[src/rtl/fetch_unit_if.sv]
// Fetch-unit bus bundle: redirect/halt control, instruction-memory port and decode handshake.
interface fetch_unit_if #(
   parameter int unsigned ADDR_W  = 6,
   parameter int unsigned INSTR_W = 16
);
   logic               branch_taken;
   logic [ADDR_W-1:0]  branch_target;
   logic               halt;
   logic               imem_en;
   logic [ADDR_W-1:0]  imem_addr;
   logic [INSTR_W-1:0] imem_data;
   logic               instr_valid;
   logic [INSTR_W-1:0] instr_out;
   logic [ADDR_W-1:0]  instr_pc;
   logic               instr_ready;
   logic [ADDR_W-1:0]  pc_out;

   modport master (
      output branch_taken, branch_target, halt, imem_data, instr_ready,
      input  imem_en, imem_addr, instr_valid, instr_out, instr_pc, pc_out
   );

   modport slave (
      input  branch_taken, branch_target, halt, imem_data, instr_ready,
      output imem_en, imem_addr, instr_valid, instr_out, instr_pc, pc_out
   );
endinterface

[src/rtl/fetch_unit.sv]
// Instruction fetch: issues sequential PCs to a 1-cycle synchronous memory and
// buffers returned words in a 2-entry FIFO towards decode, with branch redirect and halt.
module fetch_unit #(
   parameter int unsigned ADDR_W   = 6,
   parameter int unsigned INSTR_W  = 16,
   parameter int unsigned RESET_PC = 0
) (
   input  logic         clock,
   input  logic         reset_n,
   fetch_unit_if.slave  bus
);

   typedef enum logic [1:0] {
      ST_RUN   = 2'd0,
      ST_FLUSH = 2'd1,
      ST_HALT  = 2'd2
   } state_e;

   typedef struct packed {
      logic [INSTR_W-1:0] instr;
      logic [ADDR_W-1:0]  pc;
   } entry_t;

   state_e            state_q, state_d;
   logic [ADDR_W-1:0] fetch_pc_q, fetch_pc_d;
   logic [ADDR_W-1:0] inflight_pc_q, inflight_pc_d;
   logic [1:0]        count_q, count_d;
   logic              inflight_q, inflight_d;
   logic              rd_ptr_q, rd_ptr_d;
   logic              wr_ptr_q, wr_ptr_d;
   entry_t            fifo_q [2];
   entry_t            fifo_d [2];
   logic              issue_c, push_c, pop_c;

   // Control registers
   always_ff @(posedge clock or negedge reset_n) begin
      if (!reset_n) begin
         state_q       <= ST_RUN;
         fetch_pc_q    <= ADDR_W'(RESET_PC);
         inflight_pc_q <= '0;
         count_q       <= '0;
         inflight_q    <= 1'b0;
         rd_ptr_q      <= 1'b0;
         wr_ptr_q      <= 1'b0;
      end else begin
         state_q       <= state_d;
         fetch_pc_q    <= fetch_pc_d;
         inflight_pc_q <= inflight_pc_d;
         count_q       <= count_d;
         inflight_q    <= inflight_d;
         rd_ptr_q      <= rd_ptr_d;
         wr_ptr_q      <= wr_ptr_d;
      end
   end

   // Buffer storage carries no reset; validity is tracked by count_q
   always_ff @(posedge clock) begin
      fifo_q <= fifo_d;
   end

   always_comb begin
      state_d       = state_q;
      fetch_pc_d    = fetch_pc_q;
      inflight_pc_d = inflight_pc_q;
      count_d       = count_q;
      rd_ptr_d      = rd_ptr_q;
      wr_ptr_d      = wr_ptr_q;
      fifo_d        = fifo_q;
      issue_c       = 1'b0;
      pop_c         = (count_q != 2'd0) && bus.instr_ready;
      push_c        = inflight_q && (state_q != ST_FLUSH);

      case (state_q)
         ST_RUN: begin
            if (bus.halt) state_d = ST_HALT;
            else issue_c = (3'(count_q) + 3'(inflight_q)) < (3'd2 + 3'(pop_c));
         end
         ST_FLUSH: state_d = bus.halt ? ST_HALT : ST_RUN;
         ST_HALT:  if (!bus.halt) state_d = ST_RUN;
         default:  state_d = ST_RUN;
      endcase

      // Redirect wins over everything and drops all buffered and returning words
      if (bus.branch_taken) begin
         issue_c    = 1'b0;
         push_c     = 1'b0;
         pop_c      = 1'b0;
         state_d    = ST_FLUSH;
         fetch_pc_d = bus.branch_target;
      end else if (issue_c) begin
         fetch_pc_d    = fetch_pc_q + ADDR_W'(1);
         inflight_pc_d = fetch_pc_q;
      end

      inflight_d = issue_c;

      if (push_c) begin
         fifo_d[wr_ptr_q] = '{instr: bus.imem_data, pc: inflight_pc_q};
         wr_ptr_d         = ~wr_ptr_q;
      end
      if (pop_c) rd_ptr_d = ~rd_ptr_q;

      case ({push_c, pop_c})
         2'b10:   count_d = count_q + 2'd1;
         2'b01:   count_d = count_q - 2'd1;
         default: count_d = count_q;
      endcase

      if (bus.branch_taken) begin
         count_d  = 2'd0;
         rd_ptr_d = 1'b0;
         wr_ptr_d = 1'b0;
      end
   end

   // Request is forced low while reset is held so nothing leaks out of the reset state
   assign bus.imem_en     = issue_c & reset_n;
   assign bus.imem_addr   = fetch_pc_q;
   assign bus.instr_valid = (count_q != 2'd0);
   assign bus.instr_out   = fifo_q[rd_ptr_q].instr;
   assign bus.instr_pc    = fifo_q[rd_ptr_q].pc;
   assign bus.pc_out      = fetch_pc_q;

endmodule

[src/flat_wrapper.sv]
// flat-port wrapper written by rule: the top's interface ports become plain ports
module fetch_unit_flat 
#(
   parameter int unsigned ADDR_W   = 6,
   parameter int unsigned INSTR_W  = 16,
   parameter int unsigned RESET_PC = 0
)
  (clock, reset_n, bus_branch_taken, bus_branch_target, bus_halt, bus_imem_data, bus_instr_ready, bus_imem_en, bus_imem_addr, bus_instr_valid, bus_instr_out, bus_instr_pc, bus_pc_out);
  fetch_unit_if #(.ADDR_W(ADDR_W), .INSTR_W(INSTR_W)) bus_i ();
  input  logic clock;
  input  logic reset_n;
  input wire logic [$bits(bus_i.branch_taken)-1:0] bus_branch_taken;
  input wire logic [$bits(bus_i.branch_target)-1:0] bus_branch_target;
  input wire logic [$bits(bus_i.halt)-1:0] bus_halt;
  input wire logic [$bits(bus_i.imem_data)-1:0] bus_imem_data;
  input wire logic [$bits(bus_i.instr_ready)-1:0] bus_instr_ready;
  output wire logic [$bits(bus_i.imem_en)-1:0] bus_imem_en;
  output wire logic [$bits(bus_i.imem_addr)-1:0] bus_imem_addr;
  output wire logic [$bits(bus_i.instr_valid)-1:0] bus_instr_valid;
  output wire logic [$bits(bus_i.instr_out)-1:0] bus_instr_out;
  output wire logic [$bits(bus_i.instr_pc)-1:0] bus_instr_pc;
  output wire logic [$bits(bus_i.pc_out)-1:0] bus_pc_out;
  assign bus_i.branch_taken = bus_branch_taken;
  assign bus_i.branch_target = bus_branch_target;
  assign bus_i.halt = bus_halt;
  assign bus_i.imem_data = bus_imem_data;
  assign bus_i.instr_ready = bus_instr_ready;
  assign bus_imem_en = bus_i.imem_en;
  assign bus_imem_addr = bus_i.imem_addr;
  assign bus_instr_valid = bus_i.instr_valid;
  assign bus_instr_out = bus_i.instr_out;
  assign bus_instr_pc = bus_i.instr_pc;
  assign bus_pc_out = bus_i.pc_out;
  fetch_unit #(.ADDR_W(ADDR_W), .INSTR_W(INSTR_W), .RESET_PC(RESET_PC)) u_core (.clock(clock), .reset_n(reset_n), .bus(bus_i));
endmodule
[config.mk]
export PLATFORM = asap7
export DESIGN_NAME = fetch_unit_flat
export DESIGN_NICKNAME = d
export VERILOG_FILES = /design/src/rtl/fetch_unit_if.sv /design/src/rtl/fetch_unit.sv /design/src/flat_wrapper.sv
export SDC_FILE = /design/constraint.sdc
export NUM_CORES = 1
export LEC_CHECK = 0
export BUFFER_PORTS_ARGS = -buffer_cell BUFx2_ASAP7_75t_R
export CAP_MARGIN = 20
export CELL_PAD_IN_SITES_DETAIL_PLACEMENT = 1
export CELL_PAD_IN_SITES_GLOBAL_PLACEMENT = 1
export CORE_UTILIZATION = 40
export CORNER = BC
export CTS_BUF_LIST = BUFx16f_ASAP7_75t_R
export DETAILED_ROUTE_END_ITERATION = 7
export GPL_ROUTABILITY_DRIVEN = 0
export PLACE_DENSITY = 0.78
export SYNTH_ARGS = -nofsm -noshare
export SYNTH_HDL_FRONTEND = slang
export SYNTH_SLANG_ARGS = --single-unit
[constraint.sdc]
# times in ps, capacitances in fF
create_clock -name clock -period 170 [get_ports clock]
set_input_delay 8.5 -clock clock [delete_from_list [all_inputs] [get_ports clock]]
set_output_delay 8.5 -clock clock [all_outputs]
set_load 5 [all_outputs]
==> Flow_metrics.wiki, run 1 <==
{| class="wikitable"
! Metric !! Value
|-
| Clock Tree Root || BUFx16f_ASAP7_75t_R
|-
| Switching Power || 673 uW
|-
| Register clock-pin slew on the reported worst setup and hold paths || 8 ps
|-
| Seq/Total Area, Yosys || 0.465
|-
| Routed vias || 3248
|-
| Clock net sink count || 63
|-
| Width of the die || 12.4 um
|-
| Synthesized area || 43.1 um^2
|-
| Routed length per instance || 1.81 um
|-
| Startpoint-to-endpoint class of the critical path || reg2reg
|-
| DP HPWL || 564 um
|-
| Shortest clock period the worst path allows after layout || 185 ps
|-
| Warnings from Yosys || 1
|-
| Total power draw || 2.23 mW
|-
| Critical Path Start Type || flip-flop
|-
| Average via count per standard cell || 5.88
|-
| Setup repair after global routing missed its margin || yes
|-
| Post-route antenna net violation count || 0
|-
| Highest ir drop seen on vdd || 14.3 mV
|-
| Cts bufs inserted || 9
|-
| Post-detailed-route DRC marker count || 0
|-
| Max-slew violation total from the final report || 0
|-
| Distinct cell type count after synthesis || 28
|-
| Pin count of the biggest net entering global routing || 20
|-
| Main area contributors after synthesis || DFFHQNx1_ASAP7_75t_R 30%, DFFASRHQNx1_ASAP7_75t_R 17%, OA21x2_ASAP7_75t_R 14%
|-
| Total number of placement rows || 38
|-
| Combinational cell fraction of total power || 0.327
|-
| Setup violations, final || 32
|-
| Insertion delay of the later-clocked pin in the worst-skew pair || 37 ps
|-
| Post-synth top area cell || DFFHQNx1_ASAP7_75t_R
|-
| Fraction of synthesized cell area taken by the top area cell type || 0.298
|-
| Crit-path max FO || 6
|-
| Number of maximum-capacitance violations || 0
|-
| Post-synthesis to final-layout area growth || 47.5%
|-
| Switching part of the total power || 0.302
|-
| IO buf count || 62
|-
| Failing checks || negative setup slack
|-
| Via count of the first global-routing pass || 3253
|-
| Die height || 12.4 um
|-
| Seq cells post-synth || 63
|-
| Cell count after synthesis || 325
|-
| Power density over cell area || 35100 nW/um^2
|-
| Max Freq || 5.41 GHz
|-
| Post-route clock period utilization || 1.09
|-
| Floorplan core area || 106 um^2
|-
| Data arrival time of the critical path || 211 ps
|-
| Total inserted antenna cells || 0
|-
| Required time of the critical path || 196 ps
|-
| Detailed-route wire length || 998 um
|-
| Critical path endpoint category || flip-flop
|-
| Minimum setup slack in the final design || -15.0 ps
|-
| Clock share of power || 0.340
|-
| CTS tree || built
|-
| Worst-Margin Slew || 62.7 ps
|-
| Die Area || 153 um^2
|-
| Final TNS setup || -194 ps
|-
| Worst rel slew slack || 0.804
|-
| Total grt overflow || 0
|-
| Number of nets in the layout || 498
|-
| Number of buffers on the longest clock path || 2
|-
| Post-synth ARST share || 0.302
|-
| Reg power frac || 0.333
|-
| Ports placed on the boundary || 63
|-
| P_leak || 44.1 nW
|-
| Detailed-routing iteration count for the pre-antenna-repair pass || 3
|-
| Ys flop type || DFFHQNx1_ASAP7_75t_R
|-
| Final Hold Viols || 0
|-
| Initial core utilization || 0.407
|-
| Class of the tightest hold or removal check || in2reg
|-
| Worst setup slack before clock tree synthesis || -5.20 ps
|-
| Global-route wire length before repair || 1.48 mm
|-
| Most numerous cell types in the synthesized netlist || 58 x NAND2x1_ASAP7_75t_R, 58 x OA21x2_ASAP7_75t_R, 44 x DFFHQNx1_ASAP7_75t_R, 39 x INVx1_ASAP7_75t_R
|-
| Cell Int Power || 1.56 mW
|-
| Non-filler cells, final || 552
|-
| Total instance count after detailed placement || 473
|-
| Deepest level of the CTS H-tree || 3
|-
| Starting DRC count in detailed routing || 58
|-
| GRT Resource Usage Total || 0.0764
|-
| Fraction of layout cells with a size suffix above 1 || 0.580
|-
| Worst clock skew || 2.99 ps
|-
| Result of the run || finished with violations
|-
| Mean post-synth cell area || 0.133 um^2
|}
[critical path: stages, from the launching register on]
cell and delay (ps):
DFFASRHQNx1_ASAP7_75t_R 42, INVx1_ASAP7_75t_R 10, AO21x2_ASAP7_75t_R 22, OR3x2_ASAP7_75t_R 37, BUFx6f_ASAP7_75t_R 19, BUFx12f_ASAP7_75t_R 14, NAND2x1_ASAP7_75t_R 8, OA21x2_ASAP7_75t_R 17
[layout by cell type (no fill, tap or decap), types with 2 or more instances in the layout]
cell type	count
TIEHIx1_ASAP7_75t_R	19
INVx2_ASAP7_75t_R	4
NOR2x1_ASAP7_75t_R	16
BUFx2_ASAP7_75t_R	87
XNOR2x2_ASAP7_75t_R	8
BUFx4f_ASAP7_75t_R	7
OAI21x1_ASAP7_75t_R	2
AO21x1_ASAP7_75t_R	20
INVx3_ASAP7_75t_R	2
BUFx16f_ASAP7_75t_R	9
NAND2x1_ASAP7_75t_R	25
DFFASRHQNx1_ASAP7_75t_R	19
OR3x1_ASAP7_75t_R	4
NAND2x2_ASAP7_75t_R	33
AOI21x1_ASAP7_75t_R	2
OR4x1_ASAP7_75t_R	3
BUFx3_ASAP7_75t_R	15
BUFx12f_ASAP7_75t_R	6
BUFx4_ASAP7_75t_R	2
AND2x2_ASAP7_75t_R	9
BUFx6f_ASAP7_75t_R	27
DFFHQNx1_ASAP7_75t_R	44
OA21x2_ASAP7_75t_R	58
INVx1_ASAP7_75t_R	40
AO21x2_ASAP7_75t_R	2
[cell type report]
cell class | instances | area [um^2]
Fill cell | 745 | 42.2
Clock inverter | 7 | 0.423
Timing Repair Buffer | 144 | 14.2
Tap cell | 76 | 2.22
Tie cell | 19 | 0.831
Multi-Input combinational cell | 195 | 21.3
Clock buffer | 9 | 2.89
Sequential cell | 63 | 20.0
Inverter | 39 | 1.71
[registers in the layout, summed over array words and instances, names as in the netlist]
signal	count
u_core.fifo_q	44
u_core.state_q	2
u_core.rd_ptr_q	1
u_core.wr_ptr_q	1
u_core.count_q	2
u_core.inflight_q	1
u_core.bus.imem_addr	6
u_core.inflight_pc_q	6
[path summary, 6_finish.rpt]
path / start / end / slack, ps / cells after the start
min: bus_branch_target[5] / u_core.bus.imem_addr[5] / 0.8 / 4
min in group asynchronous: reset_n / u_core.state_q[0] / 11 / 4
max reg2reg: u_core.state_q[0] / u_core.fifo_q[8] / -15 / 7
max: u_core.state_q[0] / u_core.fifo_q[8] / -15 / 7
min reg2reg: u_core.fifo_q[8] / u_core.fifo_q[8] / 47 / 2
max in group asynchronous: reset_n / u_core.inflight_pc_q[5] / 143 / 4
[through the flow]
step | utilization | instance area, um^2 | hold WS, ps
floorplan | - | 45.5 | -8.40
global placement | 0.487 | 51.5 | 25.3
detailed placement | 0.487 | 51.5 | 25.6
CTS | 0.572 | 60.5 | 0.00154
global route | 0.601 | 63.6 | 0.509
finish | 0.601 | 63.6 | 0.799
[power groups by stage]
stage | clock network, mW | logic (mW) | registers (mW)
floorplan | 0 | 0.459 | 0.732
detailed placement | 0 | 0.575 | 0.740
CTS | 0.763 | 0.694 | 0.731
global route | 0.784 | 0.759 | 0.750
finish | 0.758 | 0.730 | 0.744
global placement | 0 | 0.570 | 0.738
[metal layers]
layer / track usage / vias up / routed length (um)
M1: - / 1292 / -
M2: 0.151 / 1794 / 372
M3: 0.165 / 121 / 523
M4: 0.0274 / 41 / 66
M5: 0.0286 / 0 / 36
M6: 0 / 0 / 0
M7: 0 / - / 0
[kinds of logic (layout without fill, tap and decap cells)]
| group | after synthesis | in the layout | share of synthesized area |
|---|---|---|---|
| and+or+nand+nor | 100 | 100 | 0.209 |
| AOI/OAI and AO/OA | 86 | 86 | 0.201 |
| buffers and inverters | 66 | 199 | 0.0906 |
| DFF | 63 | 63 | 0.465 |
| xor gates and xnor gates | 9 | 9 | 0.0338 |
| other | 1 | 19 | 0.00101 |
[what timing repair did]
action                                  CTS  global route
hold buffers                             39             7
pin swaps                                22            12
gates resized for setup                  77            34
endpoints found under the hold margin    59            10
cloned                                    3             5
setup buffers                             8             2
endpoints found under the setup margin   45            74
No activity file was read; power rests on OpenSTA's default activity.
==> inputs of run 2 (changes only) <==
==> constraint.sdc (replaced) <==
# times in ps, capacitances in fF
create_clock -name clock -period 170 [get_ports clock]
set_input_delay 0 -clock clock [delete_from_list [all_inputs] [get_ports clock]]
set_output_delay 0 -clock clock [all_outputs]
set_load 5 [all_outputs]
==> run 2 against run 1 <==
Largest cell class unchanged; flip-flop and latch count stayed put; via count is 0.92% lower; wire length is 2.9% lower; sequential share of layout area is 0.51 points higher; the run still ends with negative setup slack unresolved; largest power group unchanged.
==> Flow_metrics.wiki, run 2 (same netlist as run 1, synthesis figures left out) <==
{| class="wikitable"
! Metric !! Value
|-
| Final Hold Viols || 0 (unchanged)
|-
| IO buf count || 62 (unchanged)
|-
| Total grt overflow || 0 (unchanged)
|-
| Detailed-route wire length || 969 um (-2.9%)
|-
| Area taken by flip-flops and latches || 20.0 um^2 (unchanged)
|-
| Critical path endpoint category || flip-flop
|-
| Shortest clock period the worst path allows after layout || 184 ps (-0.870 ps)
|-
| Total power draw || 2.26 mW (+1.1%)
|-
| Highest ir drop seen on vdd || 11.9 mV (-17%)
|-
| Via count of the first global-routing pass || 3242 (-0.34%)
|-
| Initial core utilization || 0.407 (unchanged)
|-
| Die Area || 153 um^2 (unchanged)
|-
| Floorplan core area || 106 um^2 (unchanged)
|-
| Minimum setup slack in the final design || -14.1 ps (+0.870 ps)
|-
| Number of nets in the layout || 500 (+0.40%)
|-
| DP HPWL || 570 um (+1.0%)
|-
| Fill count || 774 (+3.9%)
|-
| Worst rel slew slack || 0.797 (-0.00727)
|-
| Fraction of layout cells with a size suffix above 1 || 0.573 (-0.00661)
|-
| GRT Resource Usage Total || 0.0738 (-0.00261)
|-
| Class of the tightest hold or removal check || in2async
|-
| Area taken by multi-input logic gates || 21.1 um^2 (-0.96%)
|-
| Setup repair after global routing missed its margin || yes
|-
| Ports placed on the boundary || 63 (unchanged)
|-
| Width of the die || 12.4 um (unchanged)
|-
| Failing checks || negative setup slack
|-
| Detailed-routing iteration count for the pre-antenna-repair pass || 3 (unchanged)
|-
| Clock Tree Root || BUFx16f_ASAP7_75t_R
|-
| Post-route antenna net violation count || 0 (unchanged)
|-
| Starting DRC count in detailed routing || 53 (-8.6%)
|-
| Deepest level of the CTS H-tree || 3 (unchanged)
|-
| Clock net sink count || 63 (unchanged)
|-
| Total number of placement rows || 38 (unchanged)
|-
| Share of the core filled with cells in the final layout || 0.592 (-0.00951)
|-
| Stage delay of the slowest cell on the critical path || 47 ps (+5 ps)
|-
| Commonest cells after routing, fill and taps aside || 95 x BUFx2_ASAP7_75t_R, 58 x OA21x2_ASAP7_75t_R, 44 x DFFHQNx1_ASAP7_75t_R, 40 x INVx1_ASAP7_75t_R, 31 x NAND2x2_ASAP7_75t_R
|-
| Global-route wire length before repair || 1.45 mm (-1.9%)
|-
| Post-detailed-route DRC marker count || 0 (unchanged)
|-
| Total instance count after detailed placement || 473 (unchanged)
|-
| Cts bufs inserted || 9 (unchanged)
|-
| P_leak || 41.7 nW (-5.6%)
|-
| Critical Path Start Type || flip-flop
|-
| Required time of the critical path || 191 ps (-4 ps)
|-
| Total inserted antenna cells || 0 (unchanged)
|-
| Number of maximum-capacitance violations || 0 (unchanged)
|-
| Routed length per instance || 1.75 um (-3.3%)
|-
| Data arrival time of the critical path || 206 ps (-5 ps)
|-
| Register clock-pin slew on the reported worst setup and hold paths || 8 ps (about the same)
|-
| Post-route clock period utilization || 1.08 (-0.00512)
|-
| Startpoint-to-endpoint class of the critical path || reg2reg
|-
| CTS tree || built
|-
| Crit-path max FO || 4 (-2)
|-
| Worst clock skew || 2.60 ps (-0.389 ps)
|-
| Post-synthesis to final-layout area growth || 45.2%
|-
| Average via count per standard cell || 5.81 (-1.3%)
|-
| Insertion delay of the later-clocked pin in the worst-skew pair || 37 ps (about the same)
|-
| Number of buffers on the longest clock path || 2 (unchanged)
|-
| Top register by number of flip-flops || u_core.fifo_q
|-
| Cells along the critical path || AOI21x1 > OR4x1 > BUFx3 > OR5x2 > BUFx3 > AOI21x1
|-
| Worst-Margin Slew || 65.0 ps (+2.33 ps)
|-
| Non-filler cells, final || 554 (+0.36%)
|-
| Die height || 12.4 um (unchanged)
|-
| Commonest non-fill, non-tap cell in the layout || BUFx2_ASAP7_75t_R
|-
| Power density over cell area || 36000 nW/um^2 (+2.7%)
|-
| Number of flip-flops under the largest register name || 44 (unchanged)
|-
| Result of the run || finished with violations
|-
| Max-slew violation total from the final report || 0 (unchanged)
|-
| Setup violations, final || 17 (-47%)
|-
| Max Freq || 5.43 GHz (+0.47%)
|-
| Pin count of the biggest net entering global routing || 37 (+85%)
|-
| Routed vias || 3218 (-0.92%)
|-
| Worst-path cell with the longest stage delay || DFFASRHQNx1_ASAP7_75t_R
|}
## run 2: changes by cell type in the layout (fill, tap and decap cells not counted), moves of 2 or more
cell                 previous run  this run
NAND2x1_ASAP7_75t_R            25        27
BUFx6f_ASAP7_75t_R             27        18
BUFx12f_ASAP7_75t_R             6         3
INVx2_ASAP7_75t_R               4         2
BUFx4f_ASAP7_75t_R              7         4
BUFx2_ASAP7_75t_R              87        95
NAND2x2_ASAP7_75t_R            33        31
BUFx3_ASAP7_75t_R              15        26
BUFx4_ASAP7_75t_R               2         0
## run 2: what timing repair did
item,4_1_cts,5_1_grt
hold endpoints to repair,60,0
endpoints found under the setup margin,12,45
pin swaps,7,6
setup buffers,4,6
gates resized for setup,8,69
hold buffers,50,0
cloned,1,5
## run 2: layer usage
metal	vias up	wire length, um	GRT usage	share of wire
M7	-	0	0	0
M6	0	0	0	0
M5	0	39	0.0316	0.040
M4	42	68	0.0266	0.070
M3	141	522	0.156	0.54
M2	1738	339	0.147	0.35
M1	1297	-	-	-
## run 2: worst max-delay path: cells and delay by family (launching register included)
family,cells,cell delay [ps]
buffers and inverters,2,35
DFF,1,47
AOI/OAI and AO/OA,2,19
and+or+nand+nor,2,67
## run 2: worst paths after layout
kind                              startpoint                 endpoint  slack [ps]  cells after the start
setup / recovery           u_core.count_q[0]  u_core.bus.imem_addr[4]         -14                      6
hold / removal                       reset_n  u_core.bus.imem_addr[1]           1                      3
setup reg to reg           u_core.count_q[0]  u_core.bus.imem_addr[4]         -14                      6
hold reg to reg             u_core.fifo_q[6]         u_core.fifo_q[6]          46                      2
max in group asynchronous            reset_n          u_core.wr_ptr_q         153                      3
min in group clock         bus_imem_data[15]        u_core.fifo_q[43]           2                      4
## run 2: power by group
group | switching, mW | internal (mW)
clock | 0.272 | 0.547
combinational | 0.312 | 0.382
sequential | 0.0881 | 0.655
total | 0.673 | 1.58
## run 2: layout make-up
type                    count  share of cell area
clock buffers              10              0.0512
clock inverters             6             0.00652
inverters                  39              0.0272
multi-input cells         195               0.337
flip-flops and latches     63               0.320
well taps                  76              0.0354
tie cells                  19              0.0133
repair buffers            146               0.209
## run 2: per-stage QoR
stage,cell area [um^2],TNS [ps],hold WS (ps),setup slack [ps]
6_report,62.6,-82.3,1.48,-14.1
5_1_grt,62.6,-252,0.586,-19.6
4_1_cts,59.3,-64.9,0.0754,-14.4
3_5_place_dp,51.5,-13.3,11.1,-5.22
3_3_place_gp,51.5,-3.54,10.3,-2.04
2_1_floorplan,45.5,-248,-16.9,-11.1
==> inputs of run 3 (changes only) <==
- clock period: 170 -> 150 ps (I/O delays scaled with it)
==> run 3 against run 2 <==
The run still ends with negative setup slack unresolved; flip-flop and latch count stayed put; critical path depth rose by 1; final area up 6.7%; sequential share of layout area is 2.0 points lower; largest power group is now combinational cells.
==> Flow_metrics.wiki, run 3 (same netlist as run 1, synthesis figures left out) <==
{| class="wikitable"
! Metric !! Value
|-
| Worst-Margin Slew || 64.3 ps (-0.694 ps)
|-
| Number of flip-flops under the largest register name || 44 (unchanged)
|-
| Die Area || 153 um^2 (unchanged)
|-
| Minimum setup slack in the final design || -36.5 ps (-22.4 ps)
|-
| Floorplan core area || 106 um^2 (unchanged)
|-
| Power density over cell area || 39000 nW/um^2 (+8.2%)
|-
| Pin count of the biggest net entering global routing || 20 (-46%)
|-
| M2 routed wirelength after detailed routing || 386 um (+14%)
|-
| CTS tree || built
|-
| Number of buffers on the longest clock path || 2 (unchanged)
|-
| Startpoint-to-endpoint class of the critical path || reg2reg
|-
| Commonest non-fill, non-tap cell in the layout || BUFx2_ASAP7_75t_R
|-
| Number of maximum-capacitance violations || 0 (unchanged)
|-
| Worst-path cell with the longest stage delay || DFFASRHQNx1_ASAP7_75t_R
|-
| Top register by number of flip-flops || u_core.fifo_q
|-
| Stage delay of the slowest cell on the critical path || 48 ps (about the same)
|-
| Post-route antenna net violation count || 0 (unchanged)
|-
| Number of nets in the layout || 512 (+2.4%)
|-
| Top Family by Delay on Critical Path || flip-flops
|-
| Required time of the critical path || 172 ps (-20 ps)
|-
| Worst clock skew || 2.84 ps (+0.240 ps)
|-
| Clock net sink count || 63 (unchanged)
|-
| Max-slew violation total from the final report || 0 (unchanged)
|-
| Final Hold Viols || 0 (unchanged)
|-
| Starting DRC count in detailed routing || 53 (unchanged)
|-
| Class of the tightest hold or removal check || in2reg
|-
| Share of the core filled with cells in the final layout || 0.631 (+0.0398)
|-
| M4 routed wirelength || 77 um (+13%)
|-
| Commonest cells after routing, fill and taps aside || 93 x BUFx2_ASAP7_75t_R, 58 x OA21x2_ASAP7_75t_R, 45 x NAND2x2_ASAP7_75t_R, 44 x DFFHQNx1_ASAP7_75t_R, 43 x BUFx6f_ASAP7_75t_R
|-
| RR Startpoint || u_core.count_q[0]
|-
| Total inserted antenna cells || 0 (unchanged)
|-
| Fraction of layout cells with a size suffix above 1 || 0.645 (+0.0723)
|-
| DP HPWL || 571 um (+0.30%)
|-
| Clock Tree Root || BUFx16f_ASAP7_75t_R
|-
| Routed length per instance || 2.00 um (+14%)
|-
| Ports placed on the boundary || 63 (unchanged)
|-
| Initial core utilization || 0.407 (unchanged)
|-
| Width of the die || 12.4 um (unchanged)
|-
| Total instance count after detailed placement || 475 (+0.42%)
|-
| Shortest clock period the worst path allows after layout || 186 ps (+2.38 ps)
|-
| GRT Resource Usage Total || 0.0933 (+0.0196)
|-
| Worst setup slack before clock tree synthesis || -25.9 ps (-20.7 ps)
|-
| Non-filler cells, final || 564 (+1.8%)
|-
| Post-synthesis to final-layout area growth || 55.0%
|-
| Max Freq || 5.36 GHz (-1.3%)
|-
| Crit-path max FO || 12 (+8)
|-
| Via count of the first global-routing pass || 3524 (+8.7%)
|-
| Data arrival time of the critical path || 208 ps (+3 ps)
|-
| Result of the run || finished with violations
|-
| Routed vias || 3345 (+3.9%)
|-
| Buffering stage count on the worst path with inverters included || 2 (unchanged)
|-
| Total number of placement rows || 38 (unchanged)
|-
| Average via count per standard cell || 5.93 (+2.1%)
|-
| Setup repair after global routing missed its margin || yes
|-
| Register clock-pin slew on the reported worst setup and hold paths || 8 ps (about the same)
|-
| Cts bufs inserted || 9 (unchanged)
|-
| Detailed-route wire length || 1.13 mm (+16%)
|-
| Failing checks || negative setup slack
|-
| Post-detailed-route DRC marker count || 0 (unchanged)
|-
| Insertion delay of the later-clocked pin in the worst-skew pair || 37 ps (about the same)
|-
| IO buf count || 62 (unchanged)
|-
| Worst rel slew slack || 0.799 (+0.00217)
|-
| Setup violations, final || 83 (+66)
|-
| Die height || 12.4 um (unchanged)
|-
| Hold path start || bus_branch_taken
|-
| Cell occurring most often along the worst timing path || OA21x2_ASAP7_75t_R
|-
| Global-route wire length before repair || 1.77 mm (+22%)
|-
| Critical Path Start Type || flip-flop
|-
| Length of routed M3 wiring || 632 um (+21%)
|-
| Fill count || 738 (-4.7%)
|-
| Highest ir drop seen on vdd || 20.4 mV (+72%)
|-
| First element of the critical path || u_core.count_q[0]
|-
| Critical path endpoint category || flip-flop
|-
| P_leak || 47.9 nW (+15%)
|-
| Deepest level of the CTS H-tree || 3 (unchanged)
|-
| Total grt overflow || 0 (unchanged)
|-
| Cells along the critical path || OA21x2 > NOR2x2 > NOR3x1 > BUFx6f > BUFx3 > NAND2x1 > OA21x2
|-
| Post-route clock period utilization || 1.24 (+0.160)
|-
| Detailed-routing iteration count for the pre-antenna-repair pass || 2 (-1)
|}
## run 3: cell count changes in the layout (fill, tap and decap cells not counted), moves of 3 or more
cell,change
BUFx6f_ASAP7_75t_R,+25
NAND2x1_ASAP7_75t_R,-14
BUFx3_ASAP7_75t_R,-11
BUFx4f_ASAP7_75t_R,-3
NOR2x2_ASAP7_75t_R,+15
NAND2x2_ASAP7_75t_R,+14
NOR2x1_ASAP7_75t_R,-15
## run 3: area by class of cell
class / count / area, um^2 / area share
Tie cell: 19 / 0.831 / 0.0124
Sequential cell: 63 / 20.0 / 0.300
Clock inverter: 5 / 0.292 / 0.00436
Multi-Input combinational cell: 195 / 23.0 / 0.344
Timing Repair Buffer: 158 / 15.9 / 0.238
Inverter: 39 / 1.71 / 0.0255
Tap cell: 76 / 2.22 / 0.0332
Clock buffer: 9 / 2.89 / 0.0432
## run 3: metal layers
layer	part of all wire	track usage
M7	0	0
M6	0	0
M5	0.027	0.0275
M4	0.068	0.0382
M3	0.56	0.213
M2	0.34	0.173
## run 3: worst min-delay path: stages
cell and delay, ps:
BUFx2_ASAP7_75t_R 10, BUFx2_ASAP7_75t_R 21, BUFx2_ASAP7_75t_R 18
## run 3: metrics by stage
step	cell area (um^2)	hold WS (ps)	setup TNS [ps]	power [mW]
2_1_floorplan	45.9	-16.9	-1019	1.35
3_3_place_gp	51.9	13.2	-817	1.49
3_5_place_dp	51.9	13.6	-1065	1.49
4_1_cts	65.3	0.0794	-1561	2.55
5_1_grt	66.8	0.803	-2247	2.66
6_report	66.8	1.27	-1907	2.61
## run 3: timing repair
item,4_1_cts,5_1_grt
gates resized for setup,135,26
cloned,12,1
hold endpoints to repair,60,2
endpoints found under the setup margin,82,84
pin swaps,18,6
setup buffers,12,4
hold buffers,49,2
## run 3: report_power, final
group	internal, mW	switching, mW	total (mW)
Clock	0.553	0.292	0.845
Sequential	0.743	0.126	0.869
Combinational	0.516	0.377	0.893
## run 3: path summary, 6_finish.rpt
check                                          end  slack (ps)  cells after the start
setup reg to reg           u_core.inflight_pc_q[3]         -36                      7
hold reg to reg                   u_core.fifo_q[7]          48                      2
max in group asynchronous  u_core.bus.imem_addr[2]         122                      4
hold / removal                   u_core.state_q[0]           1                      3
setup / recovery           u_core.inflight_pc_q[3]         -36                      7
min in group asynchronous          u_core.wr_ptr_q           8                      4
